===== src/rtl/mul_rr_sched_if.sv =====
// mul_rr_sched_if: request and result handshakes of the shared multiplier.
// master drives operands and takes results; slave is the scheduler.
interface mul_rr_sched_if #(parameter int WIDTH = 8);
    logic                   req0_valid;
    logic                   req0_ready;
    logic [WIDTH-1:0]       req0_a;
    logic [WIDTH-1:0]       req0_b;
    logic                   req1_valid;
    logic                   req1_ready;
    logic [WIDTH-1:0]       req1_a;
    logic [WIDTH-1:0]       req1_b;
    logic                   res_valid;
    logic                   res_ready;
    logic [2*WIDTH-1:0]     res_product;
    logic                   res_id;

    modport master (
        output req0_valid, req0_a, req0_b, req1_valid, req1_a, req1_b, res_ready,
        input  req0_ready, req1_ready, res_valid, res_product, res_id
    );

    modport slave (
        input  req0_valid, req0_a, req0_b, req1_valid, req1_a, req1_b, res_ready,
        output req0_ready, req1_ready, res_valid, res_product, res_id
    );
endinterface


===== src/rtl/mul_rr_sched.sv =====
// mul_rr_sched: round-robin sharing of one shift-add multiplier between two requesters.
// Each operation takes WIDTH RUN cycles after accept and is held in DONE until taken.
module mul_rr_sched #(parameter int WIDTH = 8) (
    input  logic          clk,
    input  logic          areset_n,
    mul_rr_sched_if.slave bus,
    output logic          busy
);
    localparam int CW = $clog2(WIDTH) + 1;

    typedef enum logic [1:0] {IDLE, RUN, DONE} state_t;

    state_t             state, state_nx;
    logic [WIDTH-1:0]   a_q, b_q;
    logic [2*WIDTH-1:0] p_q;
    logic [CW-1:0]      cnt;
    logic               id_q, last_grant;
    logic               grant1, take;
    logic [WIDTH:0]     sum;

    // grant, handshake and the carry-kept partial sum of the current step
    always_comb begin
        grant1 = bus.req1_valid && (!bus.req0_valid || !last_grant);
        take   = (state == IDLE) && (bus.req0_valid || bus.req1_valid);
        sum    = {1'b0, p_q[2*WIDTH-1:WIDTH]} + {1'b0, b_q[0] ? a_q : '0};
    end

    assign bus.req0_ready  = take && !grant1;
    assign bus.req1_ready  = take && grant1;
    assign bus.res_valid   = state == DONE;
    assign bus.res_product = p_q;
    assign bus.res_id      = id_q;
    assign busy            = state != IDLE;

    // next state: accept -> RUN, WIDTH steps -> DONE, taken -> IDLE
    always_comb begin
        state_nx = state;
        state_nx = (take)                                     ? RUN  :
                   (state == RUN && cnt == CW'(WIDTH - 1))    ? DONE :
                   (state == DONE && bus.res_ready)           ? IDLE : state;
    end

    // state register
    always_ff @(posedge clk) begin
        if (!areset_n) state <= IDLE;
        else           state <= state_nx;
    end

    // operand capture on accept, one shift-add step per RUN cycle
    always_ff @(posedge clk) begin
        if (!areset_n) begin
            a_q        <= '0;
            b_q        <= '0;
            p_q        <= '0;
            cnt        <= '0;
            id_q       <= 1'b0;
            last_grant <= 1'b1;
        end else if (take) begin
            a_q        <= grant1 ? bus.req1_a : bus.req0_a;
            b_q        <= grant1 ? bus.req1_b : bus.req0_b;
            p_q        <= '0;
            cnt        <= '0;
            id_q       <= grant1;
            last_grant <= grant1;
        end else if (state == RUN) begin
            p_q        <= {sum, p_q[WIDTH-1:1]};
            b_q        <= b_q >> 1;
            cnt        <= cnt + CW'(1);
        end
    end
endmodule


===== src/flat_wrapper.sv =====
// flat-port wrapper written by rule: the top's interface ports become plain ports
module mul_rr_sched_flat 
#(parameter int WIDTH = 8)
  (clk, areset_n, busy, bus_req0_valid, bus_req0_a, bus_req0_b, bus_req1_valid, bus_req1_a, bus_req1_b, bus_res_ready, bus_req0_ready, bus_req1_ready, bus_res_valid, bus_res_product, bus_res_id);
  mul_rr_sched_if #(.WIDTH(WIDTH)) bus_i ();
  input  logic clk;
  input  logic areset_n;
  output logic busy;
  input wire logic [$bits(bus_i.req0_valid)-1:0] bus_req0_valid;
  input wire logic [$bits(bus_i.req0_a)-1:0] bus_req0_a;
  input wire logic [$bits(bus_i.req0_b)-1:0] bus_req0_b;
  input wire logic [$bits(bus_i.req1_valid)-1:0] bus_req1_valid;
  input wire logic [$bits(bus_i.req1_a)-1:0] bus_req1_a;
  input wire logic [$bits(bus_i.req1_b)-1:0] bus_req1_b;
  input wire logic [$bits(bus_i.res_ready)-1:0] bus_res_ready;
  output wire logic [$bits(bus_i.req0_ready)-1:0] bus_req0_ready;
  output wire logic [$bits(bus_i.req1_ready)-1:0] bus_req1_ready;
  output wire logic [$bits(bus_i.res_valid)-1:0] bus_res_valid;
  output wire logic [$bits(bus_i.res_product)-1:0] bus_res_product;
  output wire logic [$bits(bus_i.res_id)-1:0] bus_res_id;
  assign bus_i.req0_valid = bus_req0_valid;
  assign bus_i.req0_a = bus_req0_a;
  assign bus_i.req0_b = bus_req0_b;
  assign bus_i.req1_valid = bus_req1_valid;
  assign bus_i.req1_a = bus_req1_a;
  assign bus_i.req1_b = bus_req1_b;
  assign bus_i.res_ready = bus_res_ready;
  assign bus_req0_ready = bus_i.req0_ready;
  assign bus_req1_ready = bus_i.req1_ready;
  assign bus_res_valid = bus_i.res_valid;
  assign bus_res_product = bus_i.res_product;
  assign bus_res_id = bus_i.res_id;
  mul_rr_sched #(.WIDTH(WIDTH)) u_core (.clk(clk), .areset_n(areset_n), .bus(bus_i), .busy(busy));
endmodule

===== config.mk =====
export PLATFORM = asap7
export DESIGN_NAME = mul_rr_sched_flat
export DESIGN_NICKNAME = d
export VERILOG_FILES = /design/src/rtl/mul_rr_sched_if.sv /design/src/rtl/mul_rr_sched.sv /design/src/flat_wrapper.sv
export SDC_FILE = /design/constraint.sdc
export NUM_CORES = 1
export LEC_CHECK = 0
export BUFFER_PORTS_ARGS = -buffer_cell BUFx2_ASAP7_75t_R
export CAP_MARGIN = 20
export CORE_UTILIZATION = 55
export CORNER = BC
export DETAILED_ROUTE_END_ITERATION = 10
export PLACE_DENSITY = 0.82
export SLEW_MARGIN = 20
export SYNTH_ARGS = -nofsm -noshare
export SYNTH_HDL_FRONTEND = slang
export SYNTH_SLANG_ARGS = --single-unit
export TNS_END_PERCENT = 30

===== constraint.sdc =====
# times in ps, capacitances in fF
create_clock -name clk -period 773 [get_ports clk]
set_clock_uncertainty 20 [all_clocks]
set_input_delay 0 -clock clk [delete_from_list [all_inputs] [get_ports clk]]
set_output_delay 0 -clock clk [all_outputs]
set_load 2 [all_outputs]

==> flow_metrics.py, run 1 <==
metrics = {
    "run_status": {
        "run_status": "complete, no violations",
    },
    "job": {
        "cap_violations": 0,
    },
    "final_layout": {
        "num_antenna_cells": 0,
        "stdcell_count": 448,
        "nets": 430,
        "syn_to_final_growth_pct": 34.43,
        "fillerInstances": 249,
        "post_route_cells_drive_above_1_share_pct": 57.40,
    },
    "logic_synthesis": {
        "sequential_area_share_after_synthesis_pct": 35.45,
        "synthesis_warning_total": 1,
        "post_synth_num_cell_types": 35,
        "asyncSetResetFlopFracSynth_pct": 0,
        "yosysTopAreaCell": "DFFHQNx1",
        "synth.cell_area_um2": 32.91,
        "syn_area_per_cell_um2": 0.1266,
        "largest_cells_by_area_after_synthesis": "DFFHQNx1, OA211x2, AO21x1",
        "synth_commonest_cells": "INVx1, DFFHQNx1, AO21x1",
        "synth_fp_nets": 298,
        "synth_ff_type": "DFFHQNx1",
        "synth_cells": 260,
        "netlist.area_leader.share_pct": 35.45,
        "ys_seq_elements": 40,
        "top_count_cell_post_synth": "INVx1",
    },
    "setup_path": {
        "first_element_of_the_critical_path": "u_core.b_q[0]$_SDFFE_PN0P_",
        "cp_launch_type": "flip-flop",
        "timing.critical_path.arrival_ps": 330,
        "end_kind": "flip-flop",
        "required_ps": 785,
        "worstPathMaxFanout": 19,
        "r2r_slack_ps": 455,
        "criticalPathCategory": "flip-flop to flip-flop",
        "worst_r2r_startpoint": "u_core.b_q[0]$_SDFFE_PN0P_",
    },
    "power": {
        "internal_power_uw": 136.4,
        "switchingPower_uw": 54.33,
        "post-layout-total-power_uw": 190.7,
        "swShare_pct": 28.49,
        "portion_of_total_power_attributed_to_sequential_cells_pct": 47.6,
        "leakage_component_of_the_power_nw": 27.46,
        "power_per_cell_area_mw_per_mm2": 4312,
        "clockPowerShare_pct": 23.7,
        "part_of_the_power_in_combinational_logic_pct": 28.7,
        "vdd_drop_max_uv": 1262,
    },
    "sta": {
        "report.final.setup_viol": 0,
        "timing.final.hold_violations": 0,
        "final_max_slew_viol_count": 0,
        "fin_crit_share_pct": 41.18,
        "final.hold.worst_slack_ps": 1.987,
        "setup-tns-final_ps": 0,
        "tightest_slew_margin_relative_to_the_limit_pct": 62.00,
        "finalWorstSetupSlack_ps": 454.7,
        "period_minus_slack_ps": 318.3,
        "tightestPinTransition_ps": 121.6,
        "max_freq_mhz": 3142,
        "setup_repair_after_global_routing_missed_its_margin": "false",
    },
    "routing": {
        "m2_routed_length_um": 266,
        "remaining_drc_errors": 0,
        "m3_wirelength_um": 393,
        "drtIter0Drc": 62,
        "drt-total-wl_um": 775,
        "viasPerCell": 6.567,
        "route.detailed.wl_per_inst_um": 1.730,
        "antenna_violating_nets_left": 0,
        "drt_pre_antenna_iters": 4,
        "total_number_of_vias": 2942,
        "detailroute.wirelength.m4_um": 71,
    },
    "clock_network": {
        "root_buffer_cell": "BUFx2",
        "tritoncts_num_sinks": 40,
        "clk_path_buf_depth": 2,
        "number_of_setup_buffers_added_after_cts": 0,
        "tritoncts": "built",
        "cts_hold_buffers": 83,
        "tritoncts.num_buffers": 5,
        "clkLatencyLatePin_ps": 39,
        "post_cts_repair_resize_count": 0,
        "path_clk_slew_ps": 28,
        "cts-htree-levels": 2,
    },
    "grt": {
        "wire_length_of_the_first_global_routing_pass_um": 1273,
        "grt_overflow_total": 0,
        "first_global_vias": 2852,
        "grt_usage_pct": 10.13,
        "largest_net_degree_at_the_start_of_global_routing": 27,
    },
    "placement": {
        "buffer_ports.inserted": 57,
        "dp_hpwl_um": 458.8,
        "pre_cts_slack_ps": 454.2,
        "finalWeightedCongestion": 0.5603,
        "placedCellCount": 358,
    },
    "min_path": {
        "path_category_of_the_worst_min_delay_check": "input pin to flip-flop",
        "min_from": "bus_req0_a[1]",
    },
    "floorplan": {
        "die-width_um": 9.735,
        "effective_utilization_at_floorplan_pct": 56.77,
        "fp-row-count": 28,
        "io_pins": 58,
        "die_h_um": 9.735,
        "core_area_um2": 57.97,
        "die-area_um2": 94.77,
    },
}
-- per-stage QoR --
step                utilization (%)  instance area (µm²)
finish                        76.31                44.24
global route                  76.31                44.24
CTS                           76.31                44.24
detailed placement            64.71                37.51
global placement              64.71                37.51
floorplan                         -                32.91
-- placed cells by master (no fill, tap or decap), drive strengths merged, types with 2 or more instances in the layout --
master    n
XNOR2    11
OR4       2
XOR2      2
AO221    10
DFFHQN   40
OAI21     3
AND3      5
NOR2      5
OA21      7
OR2      10
INV      42
AO21     30
NAND2     5
AO22      6
AOI21     5
AO222     4
OR3      10
AO32      2
AND2     14
BUF     147
MAJ       3
OA211    23
-- layout make-up --
class | instances | area, µm² | share of cell area (%)
well taps | 56 | 1.633 | 3.691
inverters | 42 | 1.852 | 4.186
flip-flops and latches | 40 | 11.66 | 26.37
multi-input cells | 163 | 18.21 | 41.17
clock buffers | 7 | 0.6707 | 1.516
repair buffers | 140 | 10.21 | 23.07
-- final timing paths --
check	endpoint	cells after the start
min	u_core.a_q[1]$_SDFFE_PN0P_	6
min reg2reg	u_core.cnt[1]$_SDFFE_PP0P_	2
max	u_core.bus.res_product[15]$_SDFFE_PP0P_	9
max reg2reg	u_core.bus.res_product[15]$_SDFFE_PP0P_	9
-- power groups by stage --
stage,Clock [mW],Combinational (mW),Sequential (mW)
after floorplan,0,0.0346,0.0918
after CTS,0.0446,0.0534,0.0906
after global routing,0.0464,0.0566,0.0912
final,0.0451,0.0548,0.0908
after global placement,0,0.0401,0.0936
after detailed placement,0,0.0404,0.0937
-- cell families (layout without fill, tap and decap cells) --
kind of cell / after synthesis / in the layout / synth area share [%]
XOR/XNOR: 13 / 13 / 6.380
AND/OR/NAND/NOR: 52 / 52 / 14.18
adder cells (fa/ha/maj): 4 / 4 / 1.817
AO/OA/AOI/OAI: 94 / 94 / 32.96
flip-flops: 40 / 40 / 35.45
buffers and inverters: 57 / 189 / 9.216
-- worst max-delay path, cell delays in order (launching register included) --
cell and delay, ps:
DFFHQNx1 76, OR3x2 42, FAx1 23, INVx1 18
AO21x1 18, AO221x1 31, AO22x1 22, OA211x2 30
OA22x2 19, AOI21x1 9
-- per-layer routing --
layer | GRT usage [%] | share of wire [%]
M2 | 19.93 | 34
M3 | 21.59 | 51
M4 | 3.163 | 9.2
M5 | 4.310 | 5.5
M6 | 0 | 0
M7 | 0 | 0
-- flip-flops by register name, indices dropped and copies added (netlist names) --
signal / count
u_core.last_grant: 1
u_core.cnt: 4
u_core.bus.res_product: 16
u_core.state: 2
u_core.bus.res_id: 1
u_core.b_q: 8
u_core.a_q: 8
No activity file was read; power rests on OpenSTA's default activity.
==> run 2, diff against run 1 <==
--- a/config.mk
+++ b/config.mk
@@ -7,10 +7,10 @@
 export LEC_CHECK = 0
 export BUFFER_PORTS_ARGS = -buffer_cell BUFx2_ASAP7_75t_R
 export CAP_MARGIN = 20
-export CORE_UTILIZATION = 55
+export CORE_UTILIZATION = 50
 export CORNER = BC
 export DETAILED_ROUTE_END_ITERATION = 10
-export PLACE_DENSITY = 0.82
+export PLACE_DENSITY = 0.78
 export SLEW_MARGIN = 20
 export SYNTH_ARGS = -nofsm -noshare
 export SYNTH_HDL_FRONTEND = slang
==> constraint.sdc (replaced) <==
# times in ps, capacitances in fF
create_clock -name clk -period 260 [get_ports clk]
set_clock_uncertainty 20 [all_clocks]
set_input_delay 0 -clock clk [delete_from_list [all_inputs] [get_ports clk]]
set_output_delay 0 -clock clk [all_outputs]
set_load 2 [all_outputs]
==> run 2 against run 1 <==
  * The flow now finishes with violations (setup timing)
  * Utilization down 3.3 points
  * Combinational power increased to 3.2 times the previous value
  * Die area up 7.9%
  * Routed wire length is 3.2% higher
  * Flip-flop and latch count did not move
  * Clock power grew to 3.8 times the previous value
  * First-iteration DRC count grew 35%
  * Non-clock buffer count up 16
  * Critical path depth unchanged
  * Critical endpoint unchanged
  * Largest cell class unchanged
==> flow_metrics.py, run 2 (synthesis results as in run 1) <==
metrics = {
    "routing": {
        "route.detailed.wl_per_inst_um": 1.713,
        "antenna_violating_nets_left": 0,
        "m2_routed_length_um": 263,
        "detailroute.wirelength.m4_um": 87,
        "remaining_drc_errors": 0,
        "total_number_of_vias": 3052,
        "drt-total-wl_um": 800,
        "drtIter0Drc": 84,
        "m3_wirelength_um": 420,
        "viasPerCell": 6.535,
        "drt_pre_antenna_iters": 4,
    },
    "floorplan": {
        "die-width_um": 10.11,
        "effective_utilization_at_floorplan_pct": 52.23,
        "io_pins": 58,
        "core_area_um2": 63.00,
        "die-area_um2": 102.3,
        "die_h_um": 10.11,
        "fp-row-count": 29,
    },
    "min_path": {
        "path_category_of_the_worst_min_delay_check": "input pin to flip-flop",
    },
    "setup_path": {
        "required_ps": 270,
        "r2r_slack_ps": -2,
        "criticalPathCategory": "flip-flop to flip-flop",
        "end_kind": "flip-flop",
        "worstPathMaxFanout": 4,
        "timing.critical_path.slowest_cell_delay_ps": 44,
        "first_element_of_the_critical_path": "u_core.b_q[0]$_SDFFE_PN0P_",
        "cp_launch_type": "flip-flop",
        "path_buf_inv": 1,
        "worstSetupPathDepth": 9,
        "worst_r2r_startpoint": "u_core.b_q[0]$_SDFFE_PN0P_",
        "timing.critical_path.arrival_ps": 273,
        "ff2ff_path_depth": 9,
        "rr_endpoint": "u_core.bus.res_product[15]$_SDFFE_PP0P_",
        "critPathSlowestCell": "DFFHQNx1",
        "crit_end": "u_core.bus.res_product[15]$_SDFFE_PP0P_",
        "crit_chain": "OR3x2, FAx1, INVx1, AO21x1, AO221x2, AO22x1, OA211x2, OA22x2, AOI21x1",
        "dominant_delay_contributor_by_cell_family_on_the_critical_path": "compound AO/OA/AOI/OAI gates",
    },
    "final_layout": {
        "mostFrequentLayoutCells": "BUFx2, INVx1, DFFHQNx1",
        "fillerInstances": 274,
        "final_core_density_pct": 73.02,
        "multiInputGateArea_um2": 18.23,
        "num_antenna_cells": 0,
        "post_route_cells_drive_above_1_share_pct": 59.41,
        "design_area_um2": 46.00,
        "nets": 446,
        "sequential_cell_area_um2": 11.66,
        "mostFrequentLayoutCell": "BUFx2",
        "largest_register_ffs": 16,
        "syn_to_final_growth_pct": 39.79,
    },
    "sta": {
        "fin_crit_share_pct": 100.9,
        "timing.final.hold_violations": 0,
        "final_max_slew_viol_count": 0,
        "final.hold.worst_slack_ps": 1.914,
        "finalWorstSetupSlack_ps": -2.331,
        "period_minus_slack_ps": 262.3,
        "tightest_slew_margin_relative_to_the_limit_pct": 65.77,
        "max_freq_mhz": 3812,
        "tightestPinTransition_ps": 109.6,
        "report.final.setup_viol": 1,
        "setup_repair_after_global_routing_missed_its_margin": "true",
    },
    "grt": {
        "largest_net_degree_at_the_start_of_global_routing": 20,
        "wire_length_of_the_first_global_routing_pass_um": 1312,
        "grt_usage_pct": 9.924,
        "grt_overflow_total": 0,
        "first_global_vias": 2956,
    },
    "job": {
        "cap_violations": 0,
    },
    "placement": {
        "buffer_ports.inserted": 57,
        "dp_hpwl_um": 495.5,
        "finalWeightedCongestion": 0.5563,
        "place_area_um2": 38.72,
        "pre_cts_slack_ps": -4.770,
    },
    "clock_network": {
        "tritoncts": "built",
        "cts-htree-levels": 2,
        "clk_path_buf_depth": 2,
        "root_buffer_cell": "BUFx2",
        "tritoncts.num_buffers": 5,
        "path_clk_slew_ps": 29,
        "tritoncts_num_sinks": 40,
        "clkLatencyLatePin_ps": 40,
    },
    "power": {
        "portion_of_total_power_attributed_to_sequential_cells_pct": 43.5,
        "vdd_drop_max_uv": 3608,
        "part_of_the_power_in_combinational_logic_pct": 28.3,
        "internal_power_uw": 445.4,
        "swShare_pct": 27.28,
        "switchingPower_uw": 167.1,
        "leakage_component_of_the_power_nw": 29.39,
        "post-layout-total-power_uw": 612.5,
        "power_per_cell_area_mw_per_mm2": 13320,
        "clockPowerShare_pct": 28.2,
    },
    "run_status": {
        "run_status": "complete, but fails checks",
        "violations": "setup timing",
    },
}
[run 2: how the worst min path moves through the flow]
| stage | startpoint | endpoint | slack, ps | cells past startpoint |
|---|---|---|---|---|
| floorplan | bus_req1_a[6] | u_core.a_q[6]$_SDFFE_PN0P_ | -5 | 2 |
| global placement | bus_req1_a[6] | u_core.a_q[6]$_SDFFE_PN0P_ | 7 | 3 |
| detailed placement | bus_req1_a[6] | u_core.a_q[6]$_SDFFE_PN0P_ | 7 | 3 |
| CTS | bus_req0_a[1] | u_core.a_q[1]$_SDFFE_PN0P_ | 0.5 | 6 |
| global route | bus_req0_b[6] | u_core.b_q[6]$_SDFFE_PN0P_ | 0.8 | 5 |
| finish | bus_req0_b[4] | u_core.b_q[4]$_SDFFE_PN0P_ | 2 | 5 |
[run 2: what timing repair did]
item                                    CTS  global route
setup buffers                             1             0
resized for setup                         0             0
endpoints found under the hold margin    22             0
endpoints found under the setup margin    2             2
hold buffers                             85             0
pin swaps                                 3             1
[run 2: layout make-up]
class / count / area share (%)
timing repair buffer: 156 / 25.17
multi-input combinational: 163 / 39.62
inverter: 42 / 4.025
sequential: 40 / 25.36
clock buffer: 8 / 2.155
tap: 58 / 3.677
[run 2: metrics by stage]
stage	setup TNS, ps	instances
2_1_floorplan	-33.39	260
3_3_place_gp	-0.7501	373
3_5_place_dp	-8.374	373
4_1_cts	-1.871	467
5_1_grt	-12.22	467
6_report	-2.331	467
[run 2: power by group through the flow]
stage | sequential (mW) | clock (mW) | combinational (mW)
2_1_floorplan | 0.273 | 0 | 0.105
3_3_place_gp | 0.275 | 0 | 0.129
3_5_place_dp | 0.275 | 0 | 0.130
4_1_cts | 0.266 | 0.172 | 0.170
5_1_grt | 0.268 | 0.177 | 0.180
6_report | 0.267 | 0.173 | 0.173
[run 2: worst min-delay path, stage by stage]
cell and delay [ps]:
BUFx2 10, AO221x1 17, BUFx2 12, OA211x2 22, BUFx2 13
[run 2: routing by layer]
| layer | vias to the layer above | track usage (%) |
|---|---|---|
| M7 | - | 0 |
| M6 | 0 | 0 |
| M5 | 2 | 2.451 |
| M4 | 39 | 3.609 |
| M3 | 210 | 21.90 |
| M2 | 1600 | 19.78 |
| M1 | 1201 | - |
==> run 3, diff against run 2 <==
--- a/config.mk
+++ b/config.mk
@@ -5,6 +5,7 @@
 export SDC_FILE = /design/constraint.sdc
 export NUM_CORES = 1
 export LEC_CHECK = 0
+export ABC_AREA = 1
 export BUFFER_PORTS_ARGS = -buffer_cell BUFx2_ASAP7_75t_R
 export CAP_MARGIN = 20
 export CORE_UTILIZATION = 50
==> run 3 against run 2 <==
  * The flow now finishes without violations
  * Utilization shrank 0.21 points
  * Power shrank 3.2%
  * Global-route usage is 0.066 points lower
  * Largest power group unchanged
  * Via count up 2.1%
  * Synthesized cell count rose by 11%
  * Non-clock buffer count grew 18
==> flow_metrics.py, run 3 <==
metrics = {
    "final_layout": {
        "fillerInstances": 283,
        "syn_to_final_growth_pct": 41.21,
        "nets": 497,
        "mostFrequentLayoutCells": "BUFx2, INVx1, DFFHQNx1",
        "sequential_cell_area_um2": 11.68,
        "multiInputGateArea_um2": 19.19,
        "post_route_cells_drive_above_1_share_pct": 49.57,
        "mostFrequentLayoutCell": "BUFx2",
        "num_antenna_cells": 0,
        "largest_register_ffs": 16,
    },
    "logic_synthesis": {
        "netlist.area_leader.share_pct": 34.03,
        "synth.cell_area_um2": 34.28,
        "synth_commonest_cells": "INVx1, DFFHQNx1, NOR2x1",
        "top_count_cell_post_synth": "INVx1",
        "post_synth_num_cell_types": 32,
        "synth_cells": 289,
        "synthesis_warning_total": 1,
        "syn_area_per_cell_um2": 0.1186,
        "sequential_area_share_after_synthesis_pct": 34.03,
        "synth_fp_nets": 327,
        "asyncSetResetFlopFracSynth_pct": 0,
        "largest_cells_by_area_after_synthesis": "DFFHQNx1, NOR2x1, NAND2x1",
        "synth_ff_type": "DFFHQNx1",
        "ys_seq_elements": 40,
        "yosysTopAreaCell": "DFFHQNx1",
    },
    "power": {
        "leakage_component_of_the_power_nw": 29.13,
        "post-layout-total-power_uw": 593.1,
        "vdd_drop_max_uv": 3257,
        "power_per_cell_area_mw_per_mm2": 12250,
    },
    "setup_path": {
        "timing.critical_path.arrival_ps": 265,
        "crit_chain": "NAND2x2, AOI21x1, INVx1, NAND2x2, INVx3, AO21x1, AOI21x1, BUFx2, BUFx2",
        "timing.critical_path.slowest_cell_delay_ps": 58,
        "criticalPathCategory": "flip-flop to flip-flop",
        "required_ps": 273,
        "critPathSlowestCell": "DFFHQNx2",
        "dominant_delay_contributor_by_cell_family_on_the_critical_path": "compound AO/OA/AOI/OAI gates",
        "cp_launch_type": "flip-flop",
        "path_buf_inv": 4,
        "ff2ff_path_depth": 9,
        "r2r_slack_ps": 8,
        "end_kind": "flip-flop",
        "worstPathMaxFanout": 9,
        "worstSetupPathDepth": 9,
    },
    "sta": {
        "final_max_slew_viol_count": 0,
        "report.final.setup_viol": 0,
        "timing.final.hold_violations": 0,
        "max_freq_mhz": 3976,
        "setup-tns-final_ps": 0,
        "setup_repair_after_global_routing_missed_its_margin": "false",
        "tightest_slew_margin_relative_to_the_limit_pct": 80.64,
        "period_minus_slack_ps": 251.5,
        "tightestPinTransition_ps": 61.96,
        "fin_crit_share_pct": 96.75,
    },
    "clock_network": {
        "tritoncts.num_buffers": 5,
        "number_of_setup_buffers_added_after_cts": 0,
        "clkLatencyLatePin_ps": 39,
        "path_clk_slew_ps": 28,
        "tritoncts_num_sinks": 40,
        "cts-htree-levels": 2,
        "root_buffer_cell": "BUFx2",
        "clk_path_buf_depth": 2,
        "tritoncts": "built",
    },
    "routing": {
        "route.detailed.wl_per_inst_um": 1.637,
        "viasPerCell": 5.992,
        "drt_pre_antenna_iters": 4,
        "drtIter0Drc": 49,
        "antenna_violating_nets_left": 0,
        "remaining_drc_errors": 0,
        "drt-total-wl_um": 851,
        "total_number_of_vias": 3116,
    },
    "placement": {
        "buffer_ports.inserted": 57,
        "finalWeightedCongestion": 0.5097,
        "dp_hpwl_um": 492.2,
    },
    "min_path": {
        "min_path_cells": 6,
        "path_category_of_the_worst_min_delay_check": "input pin to flip-flop",
    },
    "grt": {
        "grt_usage_pct": 9.857,
        "largest_net_degree_at_the_start_of_global_routing": 23,
        "grt_overflow_total": 0,
        "first_global_vias": 3065,
        "wire_length_of_the_first_global_routing_pass_um": 1377,
    },
    "floorplan": {
        "fp-row-count": 30,
        "die-width_um": 10.28,
        "core_area_um2": 66.48,
        "die-area_um2": 105.7,
        "effective_utilization_at_floorplan_pct": 51.56,
        "io_pins": 58,
        "die_h_um": 10.28,
    },
    "job": {
        "cap_violations": 0,
    },
    "run_status": {
        "run_status": "complete, no violations",
    },
}
run 3: changes by cell type after synthesis, moves of 6 or more:
cell	before	now
AO221x1	10	2
AOI21x1	5	18
BUFx2	13	7
INVx1	41	49
NAND2x1	5	31
NOR2x1	5	34
OA211x2	23	8
OAI21x1	3	10
OR2x2	10	1
OR3x1	9	0
XNOR2x2	10	0
run 3: where the power goes:
part           internal (mW)  switching, mW  leakage (nW)
clock network         0.0593         0.0808         0.538
logic                 0.0963         0.0910          22.1
registers              0.252         0.0135          6.54
run 3: logic make-up (layout without fill, tap and decap cells):
logic type / Yosys count / after routing / synth area share (%)
compound gates: 89 / 89 / 28.16
xor+xnor: 5 / 5 / 2.382
fa+ha+maj: 1 / 1 / 0.5955
buf+inv: 62 / 233 / 9.996
flops: 40 / 40 / 34.03
simple gates: 92 / 92 / 24.84
run 3: path summary, 6_finish.rpt:
check                                               startpoint                        endpoint
worst max-delay path              u_core.state[1]$_SDFFE_PP0P_      u_core.b_q[4]$_SDFFE_PN0P_
worst min-delay path                             bus_req0_a[0]      u_core.a_q[0]$_SDFFE_PN0P_
worst max register to register    u_core.state[1]$_SDFFE_PP0P_      u_core.b_q[4]$_SDFFE_PN0P_
worst min register to register  u_core.last_grant$_SDFFE_PN1P_  u_core.last_grant$_SDFFE_PN1P_
run 3: worst min-delay path, cell delays in order:
cell,delay (ps)
BUFx2,10
BUFx2,12
BUFx2,12
AO22x1,13
OA21x2,16
BUFx2,12
run 3: layout make-up:
cell class	count	share of cell area, %
clock inverters	1	0.1506
inverters	51	4.699
clock buffers	7	1.386
repair buffers	174	26.39
multi-input cells	187	39.64
flip-flops and latches	40	24.13
well taps	60	3.614
run 3: routing by layer:
layer,routed length (µm),vias up,global-route usage (%),part of all wire [%]
M6,0,0,0,0
M2,275,1607,18.92,32
M1,-,1263,-,-
M4,89,48,2.844,10
M7,0,-,0,0
M3,445,198,21.79,52
M5,41,0,4.011,4.8
run 3: per-stage QoR:
stage | util (%) | hold WS [ps] | instance area [µm²] | worst slack (ps) | cells
after floorplan | - | -18.39 | 34.28 | 34.77 | 289
after global placement | 59.50 | -4.811 | 39.56 | 38.02 | 401
after detailed placement | 59.50 | -4.528 | 39.56 | 34.89 | 401
after CTS | 71.69 | -20.22 | 47.66 | 11.49 | 510
after global routing | 72.81 | 1.147 | 48.41 | 1.092 | 520
final | 72.81 | 1.942 | 48.41 | 8.460 | 520
run 3: timing repair:
action,CTS,global route
setup endpoints to repair,0,3
hold buffers,101,10
resized for setup,0,1
hold endpoints to repair,20,6
